`config.mk`:
```
export PLATFORM = asap7
export DESIGN_NAME = dual_port_memory_arbiter
export DESIGN_NICKNAME = d
export VERILOG_FILES = /design/src/rtl/dual_port_memory_arbiter.sv
export SDC_FILE = /design/constraint.sdc
export NUM_CORES = 1
export LEC_CHECK = 0
export ABC_AREA = 1
export ABC_CLOCK_PERIOD_IN_PS = 646
export BUFFER_PORTS_ARGS = -buffer_cell BUFx2_ASAP7_75t_R
export CORE_UTILIZATION = 30
export CORNER = WC
export DETAILED_ROUTE_END_ITERATION = 6
export SKIP_CTS_REPAIR_TIMING = 1
export SYNTH_ARGS = -nofsm -noshare
export SYNTH_HDL_FRONTEND = slang
export SYNTH_SLANG_ARGS = --single-unit
```
`constraint.sdc`:
```
# times in ps, capacitances in fF
create_clock -name i_clk -period 646 [get_ports i_clk]
set_input_delay 0 -clock i_clk [delete_from_list [all_inputs] [get_ports i_clk]]
set_output_delay 0 -clock i_clk [all_outputs]
set_load 0.5 [all_outputs]
```
`src/rtl/dual_port_memory_arbiter.sv`:
```
// dual_port_memory_arbiter: shares one memory port between two requesters.
// Issues at most one command per cycle, holds reads behind in-flight writes
// to the same address, and routes read data back after READ_LATENCY.
// Optional macro DUAL_PORT_MEMORY_ARBITER_RR_EN selects round-robin
// arbitration; without it requester 0 has fixed priority.
module dual_port_memory_arbiter #(
  parameter int WIDTH         = 8,
  parameter int ADDR_WIDTH    = 3,
  parameter int READ_LATENCY  = 5,
  parameter int WRITE_LATENCY = 4
) (
  input  logic                  i_clk,
  input  logic                  i_rst,
  input  logic                  i_req_valid_0,
  input  logic                  i_req_valid_1,
  output logic                  o_req_ready_0,
  output logic                  o_req_ready_1,
  input  logic                  i_req_we_0,
  input  logic                  i_req_we_1,
  input  logic [ADDR_WIDTH-1:0] i_req_addr_0,
  input  logic [ADDR_WIDTH-1:0] i_req_addr_1,
  input  logic [WIDTH-1:0]      i_req_din_0,
  input  logic [WIDTH-1:0]      i_req_din_1,
  output logic                  o_rsp_valid_0,
  output logic                  o_rsp_valid_1,
  output logic [WIDTH-1:0]      o_rsp_dout_0,
  output logic [WIDTH-1:0]      o_rsp_dout_1,
  output logic                  o_mem_en,
  output logic                  o_mem_we,
  output logic [ADDR_WIDTH-1:0] o_mem_addr,
  output logic [WIDTH-1:0]      o_mem_din,
  input  logic [WIDTH-1:0]      i_mem_dout
);

  localparam int HZ_N  = WRITE_LATENCY + 1;
  localparam int TAG_N = READ_LATENCY + 1;

  logic [HZ_N-1:0]       hz_vld_q, hz_vld_d;
  logic [ADDR_WIDTH-1:0] hz_addr_q [HZ_N];
  logic [ADDR_WIDTH-1:0] hz_addr_d [HZ_N];
  logic [TAG_N-1:0]      tag_vld_q, tag_vld_d;
  logic [TAG_N-1:0]      tag_id_q, tag_id_d;

  logic                  mem_en_q, mem_en_d;
  logic                  mem_we_q, mem_we_d;
  logic                  mem_id_q, mem_id_d;
  logic [ADDR_WIDTH-1:0] mem_addr_q, mem_addr_d;
  logic [WIDTH-1:0]      mem_din_q, mem_din_d;

  logic                  rsp_valid_0_q, rsp_valid_0_d;
  logic                  rsp_valid_1_q, rsp_valid_1_d;
  logic [WIDTH-1:0]      rsp_dout_0_q, rsp_dout_0_d;
  logic [WIDTH-1:0]      rsp_dout_1_q, rsp_dout_1_d;

  logic                  haz_0, haz_1, elig_0, elig_1, gnt_0, gnt_1, acc;
  logic                  sel_we;
  logic [ADDR_WIDTH-1:0] sel_addr;
  logic [WIDTH-1:0]      sel_din;

  // A read is eligible only when no in-flight write targets its address.
  always_comb begin
    haz_0 = 1'b0;
    haz_1 = 1'b0;
    for (int i = 0; i < HZ_N; i++) begin
      if (hz_vld_q[i] && (hz_addr_q[i] == i_req_addr_0)) haz_0 = 1'b1;
      if (hz_vld_q[i] && (hz_addr_q[i] == i_req_addr_1)) haz_1 = 1'b1;
    end
    elig_0 = i_req_valid_0 && !i_rst && (i_req_we_0 || !haz_0);
    elig_1 = i_req_valid_1 && !i_rst && (i_req_we_1 || !haz_1);
  end

`ifdef DUAL_PORT_MEMORY_ARBITER_RR_EN
  logic last_q, last_d;

  // On a tie the requester that was not granted last wins.
  always_comb begin
    gnt_0  = 1'b0;
    gnt_1  = 1'b0;
    last_d = last_q;
    if (elig_0 && elig_1) begin
      gnt_0 = last_q;
      gnt_1 = !last_q;
    end else begin
      gnt_0 = elig_0;
      gnt_1 = elig_1;
    end
    if (gnt_0) last_d = 1'b0;
    else if (gnt_1) last_d = 1'b1;
  end

  // Last-granted register; reset to 1 so requester 0 wins the first tie.
  always_ff @(posedge i_clk) begin
    if (i_rst) last_q <= 1'b1;
    else       last_q <= last_d;
  end
`else
  // Fixed priority: requester 1 only when requester 0 cannot go.
  always_comb begin
    gnt_0 = elig_0;
    gnt_1 = elig_1 && !elig_0;
  end
`endif

  // Command mux, hazard/tag shift pipelines and response capture.
  always_comb begin
    acc      = gnt_0 || gnt_1;
    sel_we   = gnt_1 ? i_req_we_1   : i_req_we_0;
    sel_addr = gnt_1 ? i_req_addr_1 : i_req_addr_0;
    sel_din  = gnt_1 ? i_req_din_1  : i_req_din_0;

    mem_en_d   = acc;
    mem_we_d   = acc && sel_we;
    mem_id_d   = gnt_1;
    mem_addr_d = acc ? sel_addr : mem_addr_q;
    mem_din_d  = acc ? sel_din  : mem_din_q;

    hz_vld_d[0]  = acc && sel_we;
    hz_addr_d[0] = sel_addr;
    for (int i = 1; i < HZ_N; i++) begin
      hz_vld_d[i]  = hz_vld_q[i-1];
      hz_addr_d[i] = hz_addr_q[i-1];
    end

    // Tags start when the memory samples the read command.
    tag_vld_d[0] = mem_en_q && !mem_we_q;
    tag_id_d[0]  = mem_id_q;
    for (int i = 1; i < TAG_N; i++) begin
      tag_vld_d[i] = tag_vld_q[i-1];
      tag_id_d[i]  = tag_id_q[i-1];
    end

    rsp_valid_0_d = tag_vld_q[TAG_N-1] && !tag_id_q[TAG_N-1];
    rsp_valid_1_d = tag_vld_q[TAG_N-1] &&  tag_id_q[TAG_N-1];
    rsp_dout_0_d  = rsp_valid_0_d ? i_mem_dout : rsp_dout_0_q;
    rsp_dout_1_d  = rsp_valid_1_d ? i_mem_dout : rsp_dout_1_q;
  end

  // State registers; reset clears outputs and both pipelines.
  always_ff @(posedge i_clk) begin
    if (i_rst) begin
      hz_vld_q      <= '0;
      tag_vld_q     <= '0;
      tag_id_q      <= '0;
      mem_en_q      <= 1'b0;
      mem_we_q      <= 1'b0;
      mem_id_q      <= 1'b0;
      mem_addr_q    <= '0;
      mem_din_q     <= '0;
      rsp_valid_0_q <= 1'b0;
      rsp_valid_1_q <= 1'b0;
      rsp_dout_0_q  <= '0;
      rsp_dout_1_q  <= '0;
      for (int i = 0; i < HZ_N; i++) hz_addr_q[i] <= '0;
    end else begin
      hz_vld_q      <= hz_vld_d;
      tag_vld_q     <= tag_vld_d;
      tag_id_q      <= tag_id_d;
      mem_en_q      <= mem_en_d;
      mem_we_q      <= mem_we_d;
      mem_id_q      <= mem_id_d;
      mem_addr_q    <= mem_addr_d;
      mem_din_q     <= mem_din_d;
      rsp_valid_0_q <= rsp_valid_0_d;
      rsp_valid_1_q <= rsp_valid_1_d;
      rsp_dout_0_q  <= rsp_dout_0_d;
      rsp_dout_1_q  <= rsp_dout_1_d;
      for (int i = 0; i < HZ_N; i++) hz_addr_q[i] <= hz_addr_d[i];
    end
  end

  assign o_req_ready_0 = gnt_0;
  assign o_req_ready_1 = gnt_1;
  assign o_mem_en      = mem_en_q;
  assign o_mem_we      = mem_we_q;
  assign o_mem_addr    = mem_addr_q;
  assign o_mem_din     = mem_din_q;
  assign o_rsp_valid_0 = rsp_valid_0_q;
  assign o_rsp_valid_1 = rsp_valid_1_q;
  assign o_rsp_dout_0  = rsp_dout_0_q;
  assign o_rsp_dout_1  = rsp_dout_1_q;

endmodule

```
==> results.ini, run 1 <==
[grt]
grt_pass1_wl_um = 1338
first_global_vias = 2931
grt_max_degree = 29
grt_overflow = 0
grt_usage_pct = 5.002

[floorplan]
core_sq_um = 157.6
dieArea_sq_um = 217.2
ios = 69
start_util_pct = 30.89
num_rows = 46
die_h_um = 14.74
die_w_um = 14.74

[setup_path]
crit_fanout = 16
start_kind = register
crit_type = reg -> reg
path_cells = INVx1 -> NAND2x1 -> NAND2x1 -> NOR2x1 -> NOR2x1 -> NAND3x1 -> AOI21x1 -> NOR2x2 -> NOR2x1 -> NAND2x1 -> BUFx2 -> NAND2x2 -> BUFx2
arrival_ps = 675
cp.required_ps = 720
startpoint = hz_addr_q[0][6]
crit_path_end_kind = register
cp.buffers_inverters = 3
crit_family = simple AND/OR/NAND/NOR gates
max_stage_delay_ps = 112
cp_slowest_cell = NOR2x2
worstReg2RegStart = hz_addr_q[0][6]

[logic_synthesis]
syn_area_sq_um = 48.68
postSynthAreaPerCell_sq_um = 0.1288
syn_inst = 378
yosysTopAreaCell = DFFHQNx1
synth_seq_area_share_pct = 37.74
synth_top_area_share_pct = 37.74
synthTopCellsByArea = DFFHQNx1 (38%), NOR2x1 (11%), NAND2x1 (9.7%), INVx1 (4.9%), XOR2x2 (4.9%)
ys_warn_count = 2
syn-num-nets = 414
ys_types = 25
ys_ff_latch = 63

[sta]
setup_ws_ps = 44.77
relSlewSlack_pct = 26.21
period_share_pct = 93.07
slew_violations = 0
final_hold_viol_count = 0
period_needed_ps = 601.2
tns_ps = 0
rsz0062_at_grt = false
fin_skew_ps = 5.477
worst_pin_slew_ps = 236.1
max_freq_mhz = 1663
finalSetupViolations = 0

[placed_design]
place_ws_ps = 99.02
hpwl_um = 635.2
gp_congestion = 0.5448
io_buffers = 68

[power_and_ir_drop]
power_density_nw_per_um2 = 3590
power.leakage_nw = 672.2
ir_drop_v = 0.0009585

[cells_and_area]
syn2layout_area_growth_pct = 21.65
drive_gt1_share_pct = 42.98
num_antenna_cells = 0
nNetsFinal = 515
mostFrequentLayoutCells = BUFx2 (126), DFFHQNx1 (63), NOR2x1 (59), INVx1 (54), NAND2x1 (54)
mostFrequentLayoutCell = BUFx2

[clock_network]
clock_latency_ps = 91
cts-buffers-inserted = 9
cts_tree = done
htree_levels = 3
cts.reportedPaths.clkPinSlew_ps = 33
numClockSinks = 63
cts_max_path_buffers = 2
cts_root_buffer = BUFx4

[hold_path]
holdCritPathClass = in -> reg
hp-start = i_req_addr_0[2]

[drt]
via_per_inst = 5.281
dr.first_iter.drc_count = 64
wl_per_cell_um = 1.467
ant_nets = 0
drtPass1Iterations = 4
drc = 0
wirelength_um = 845
vias = 3042

[job]
maxCapViolations = 0

[status]
status = completed

## layer usage
| layer | GRT usage (%) | vias up | wire, um |
|---|---|---|---|
| M6 | 0 | 0 | 0 |
| M5 | 2.645 | 0 | 47 |
| M3 | 9.467 | 137 | 398 |
| M7 | 0 | - | 0 |
| M2 | 9.806 | 1541 | 324 |
| M1 | - | 1316 | - |
| M4 | 2.761 | 48 | 75 |
## sequential cells by signal (all words and copies together), names as in the netlist
name           count
hz_addr_q         15
o_mem_din          8
o_rsp_dout_0       8
o_rsp_dout_1       8
tag_id_q           6
tag_vld_q          6
hz_vld_q           5
o_mem_addr         3
mem_id_q           1
o_mem_en           1
o_rsp_valid_0      1
o_rsp_valid_1      1
## path summary, 6_finish.rpt
path	end	slack (ps)	cells past startpoint
setup / recovery	o_mem_din[3]	45	13
hold / removal	o_mem_addr[2]	2	5
setup reg to reg	o_mem_din[3]	45	13
hold reg to reg	tag_vld_q[4]	68	1
## power breakdown
| part | internal, W | total (W) | leakage (nW) | switching (W) |
|---|---|---|---|---|
| Sequential | 0.0000953 | 0.0000979 | 168 | 0.00000246 |
| Combinational | 0.0000191 | 0.0000391 | 468 | 0.0000196 |
| Clock | 0.0000400 | 0.0000756 | 36.1 | 0.0000355 |
## logic make-up (layout without fill, tap and decap cells)
| logic type | after synthesis | in the layout | share of synthesized area (%) |
|---|---|---|---|
| xor+xnor | 23 | 23 | 7.667 |
| buf+inv | 93 | 199 | 12.04 |
| simple gates | 155 | 155 | 32.11 |
| compound gates | 44 | 44 | 10.45 |
| flops | 63 | 63 | 37.74 |
## area by class of cell
class / instances / area [sq um]
Clock buffer: 11 / 1.560
Clock inverter: 5 / 0.4374
Fill cell: 786 / 98.39
Inverter: 57 / 2.537
Multi-Input combinational cell: 222 / 24.45
Sequential cell: 63 / 18.37
Tap cell: 92 / 2.683
Timing Repair Buffer: 126 / 9.185
## worst min-delay path: stages
cell	delay [ps]
BUFx2	39
INVx1	20
OAI21x1	14
NAND2x1	25
AOI21x1	17
## Yosys cell counts (all sizes together)
| master | number |
|---|---|
| INV | 57 |
| NOR2 | 65 |
| BUF | 36 |
| OR3 | 1 |
| AND3 | 1 |
| AOI21 | 14 |
| XNOR2 | 6 |
| OR2 | 4 |
| AND2 | 4 |
| NAND3 | 14 |
| NAND2 | 66 |
| OAI21 | 12 |
| AO21 | 1 |
| OA211 | 16 |
| OA21 | 1 |
| XOR2 | 17 |
| DFFHQN | 63 |
## stage by stage
stage	hold slack [ps]	cell area, sq um	utilization, %	cells	power, W
6_report	1.741	59.22	37.58	576	0.0002126
5_1_grt	-0.3431	59.22	37.58	576	0.0002197
4_1_cts	-57.18	55.14	34.99	520	0.0002084
3_5_place_dp	48.93	53.14	33.72	504	0.0001348
3_3_place_gp	48.77	53.14	33.72	504	0.0001345
2_1_floorplan	17.14	48.68	-	378	0.0001285
Note: power is estimated with default switching activity, not from simulation.
==> inputs of run 2 (changes only) <==
--- a/config.mk
+++ b/config.mk
@@ -8,10 +8,13 @@
 export ABC_AREA = 1
 export ABC_CLOCK_PERIOD_IN_PS = 646
 export BUFFER_PORTS_ARGS = -buffer_cell BUFx2_ASAP7_75t_R
-export CORE_UTILIZATION = 30
+export CORE_UTILIZATION = 46
 export CORNER = WC
 export DETAILED_ROUTE_END_ITERATION = 6
+export PLACE_DENSITY = 0.69
+export RECOVER_POWER = 100
 export SKIP_CTS_REPAIR_TIMING = 1
+export SLEW_MARGIN = 10
 export SYNTH_ARGS = -nofsm -noshare
 export SYNTH_HDL_FRONTEND = slang
 export SYNTH_SLANG_ARGS = --single-unit
==> run 2 against run 1 <==
  * Register-to-register slack got worse by 5 ps
  * Die area decreased by 30%
  * Utilization increased by 22 points
  * Sequential power about the same
  * Global-route usage increased by 1.6 points
  * Critical path depth unchanged
  * Worst setup slack got worse by 4.8 ps
==> results.ini, run 2 (synthesis results as in run 1) <==
[sta]
final_hold_viol_count = 0  ; unchanged
rsz0062_at_grt = false
finalSetupViolations = 0  ; unchanged
slew_violations = 0  ; unchanged
period_needed_ps = 606.1  ; +4.833 ps
worst_pin_slew_ps = 227.2  ; -8.938 ps
relSlewSlack_pct = 29.00  ; +2.8 points
period_share_pct = 93.82  ; +0.75 points
fin_skew_ps = 8.464  ; +2.987 ps
tns_ps = 0  ; unchanged
max_freq_mhz = 1650  ; -0.80%

[power_and_ir_drop]
p_total_w = 0.0002203  ; +3.6%
ir_drop_v = 0.001508  ; +57%
power.leakage_nw = 713.1  ; +6.1%
power_density_nw_per_um2 = 3621  ; +0.86%

[cells_and_area]
num_antenna_cells = 0  ; unchanged
largest_register_ffs = 15  ; unchanged
regMostFlops = hz_addr_q
mostFrequentLayoutCell = BUFx2
fillers = 539  ; -31%
syn2layout_area_growth_pct = 24.98
drive_gt1_share_pct = 45.61  ; +2.6 points
mostFrequentLayoutCells = BUFx2 (165), DFFHQNx1 (63), NOR2x1 (59), NAND2x1 (56), INVx1 (55)
nNetsFinal = 544  ; +5.6%

[clock_network]
cts_tree = done
cts.reportedPaths.clkPinSlew_ps = 55  ; +23 ps
cts_root_buffer = BUFx2
cts-buffers-inserted = 9  ; unchanged
cts_max_path_buffers = 2  ; unchanged
htree_levels = 3  ; unchanged
clock_latency_ps = 95  ; +4 ps
numClockSinks = 63  ; unchanged

[setup_path]
crit_fanout = 16  ; unchanged
rrSetupSlack_ps = 40  ; -5 ps
cp_slowest_cell = NOR2x2
arrival_ps = 681  ; +6 ps
crit_type = reg -> reg
cp.buffers_inverters = 3  ; unchanged
path_cells = INVx1 -> NAND2x1 -> NAND2x1 -> NOR2x1 -> NOR2x1 -> NAND3x1 -> AOI21x1 -> NOR2x2 -> NOR2x1 -> NAND2x1 -> BUFx2 -> NAND2x2 -> BUFx2
cp.required_ps = 721  ; about the same
crit_path_end_kind = register
max_stage_delay_ps = 115  ; +3 ps
start_kind = register
crit_family = simple AND/OR/NAND/NOR gates

[drt]
wl_m2_um = 322  ; -0.62%
drc = 0  ; unchanged
wl_per_cell_um = 1.422  ; -3.0%
dr.first_iter.drc_count = 42  ; -34%
drtPass1Iterations = 2  ; -2
route.m4.wl_um = 55  ; -27%
ant_nets = 0  ; unchanged
wirelength_um = 835  ; -1.2%
vias = 3263  ; +7.3%
m3WireLength_um = 413  ; +3.8%
via_per_inst = 5.559  ; +5.3%

[status]
status = completed

[placed_design]
gp_congestion = 0.5083  ; -6.7%
io_buffers = 68  ; unchanged
hpwl_um = 559  ; -12%

[floorplan]
num_rows = 37  ; -20%
die_h_um = 12.29  ; -17%
start_util_pct = 47.50  ; +17 points
ios = 69  ; unchanged
die_w_um = 12.29  ; -17%
dieArea_sq_um = 151.0  ; -30%
core_sq_um = 102.5  ; -35%

[hold_path]
holdCritPathClass = in -> reg

[job]
maxCapViolations = 0  ; unchanged

[grt]
grt_usage_pct = 6.559  ; +1.6 points
grt_overflow = 0  ; unchanged
grt_max_degree = 29  ; unchanged
first_global_vias = 2827  ; -3.5%
grt_pass1_wl_um = 1267  ; -5.3%

[run 2: final cells by class]
type,instances,area (sq um),share of cell area (%)
Clock inverter,2,0.1458,0.2396
Inverter,57,2.522,4.146
Tap cell,74,2.158,3.547
Timing Repair Buffer,155,11.30,18.57
Multi-Input combinational cell,222,24.33,40.00
Sequential cell,63,18.37,30.19
Clock buffer,14,2.012,3.307
[run 2: through the flow]
step           cells  hold slack [ps]  instance area [sq um]  utilization [%]  setup WS [ps]
2_1_floorplan    378            17.14                  48.68                -          186.4
3_3_place_gp     486            45.07                  52.62            51.34          113.6
3_5_place_dp     486            45.14                  52.62            51.34          103.8
4_1_cts          502           -65.91                  54.78            53.44          77.65
5_1_grt          587            1.593                  60.84            59.36          9.581
6_report         587            5.980                  60.84            59.36          39.94
[run 2: worst paths after layout]
path,cells past startpoint,start,end
setup / recovery,13,hz_addr_q[0][6],o_mem_din[0]
hold / removal,7,i_req_din_0[3],o_mem_din[3]
setup reg to reg,13,hz_addr_q[0][6],o_mem_din[0]
hold reg to reg,1,tag_vld_q[0],tag_vld_q[1]
[run 2: where the power goes]
| part | switching, W | internal (W) |
|---|---|---|
| Clock | 0.0000345 | 0.0000475 |
| Combinational | 0.0000199 | 0.0000204 |
| Sequential | 0.00000246 | 0.0000949 |
| Total | 0.0000568 | 0.000163 |
[run 2: metal layers]
metal	part of all wire (%)	vias to the layer above	track usage, %
M4	6.6	53	2.340
M1	-	1374	-
M2	39	1722	14.20
M5	5.3	0	3.353
M7	0	-	0
M6	0	0	0
M3	49	114	12.42
[run 2: worst register-to-register path, stage by stage, from the launching register on]
cell and delay (ps):
DFFHQNx1 112, INVx1 38, NAND2x1 21, NAND2x1 27, NOR2x1 25, NOR2x1 23, NAND3x1 17, AOI21x1 73
NOR2x2 116, NOR2x1 37, NAND2x1 18, BUFx2 34, NAND2x2 15, BUFx2 30
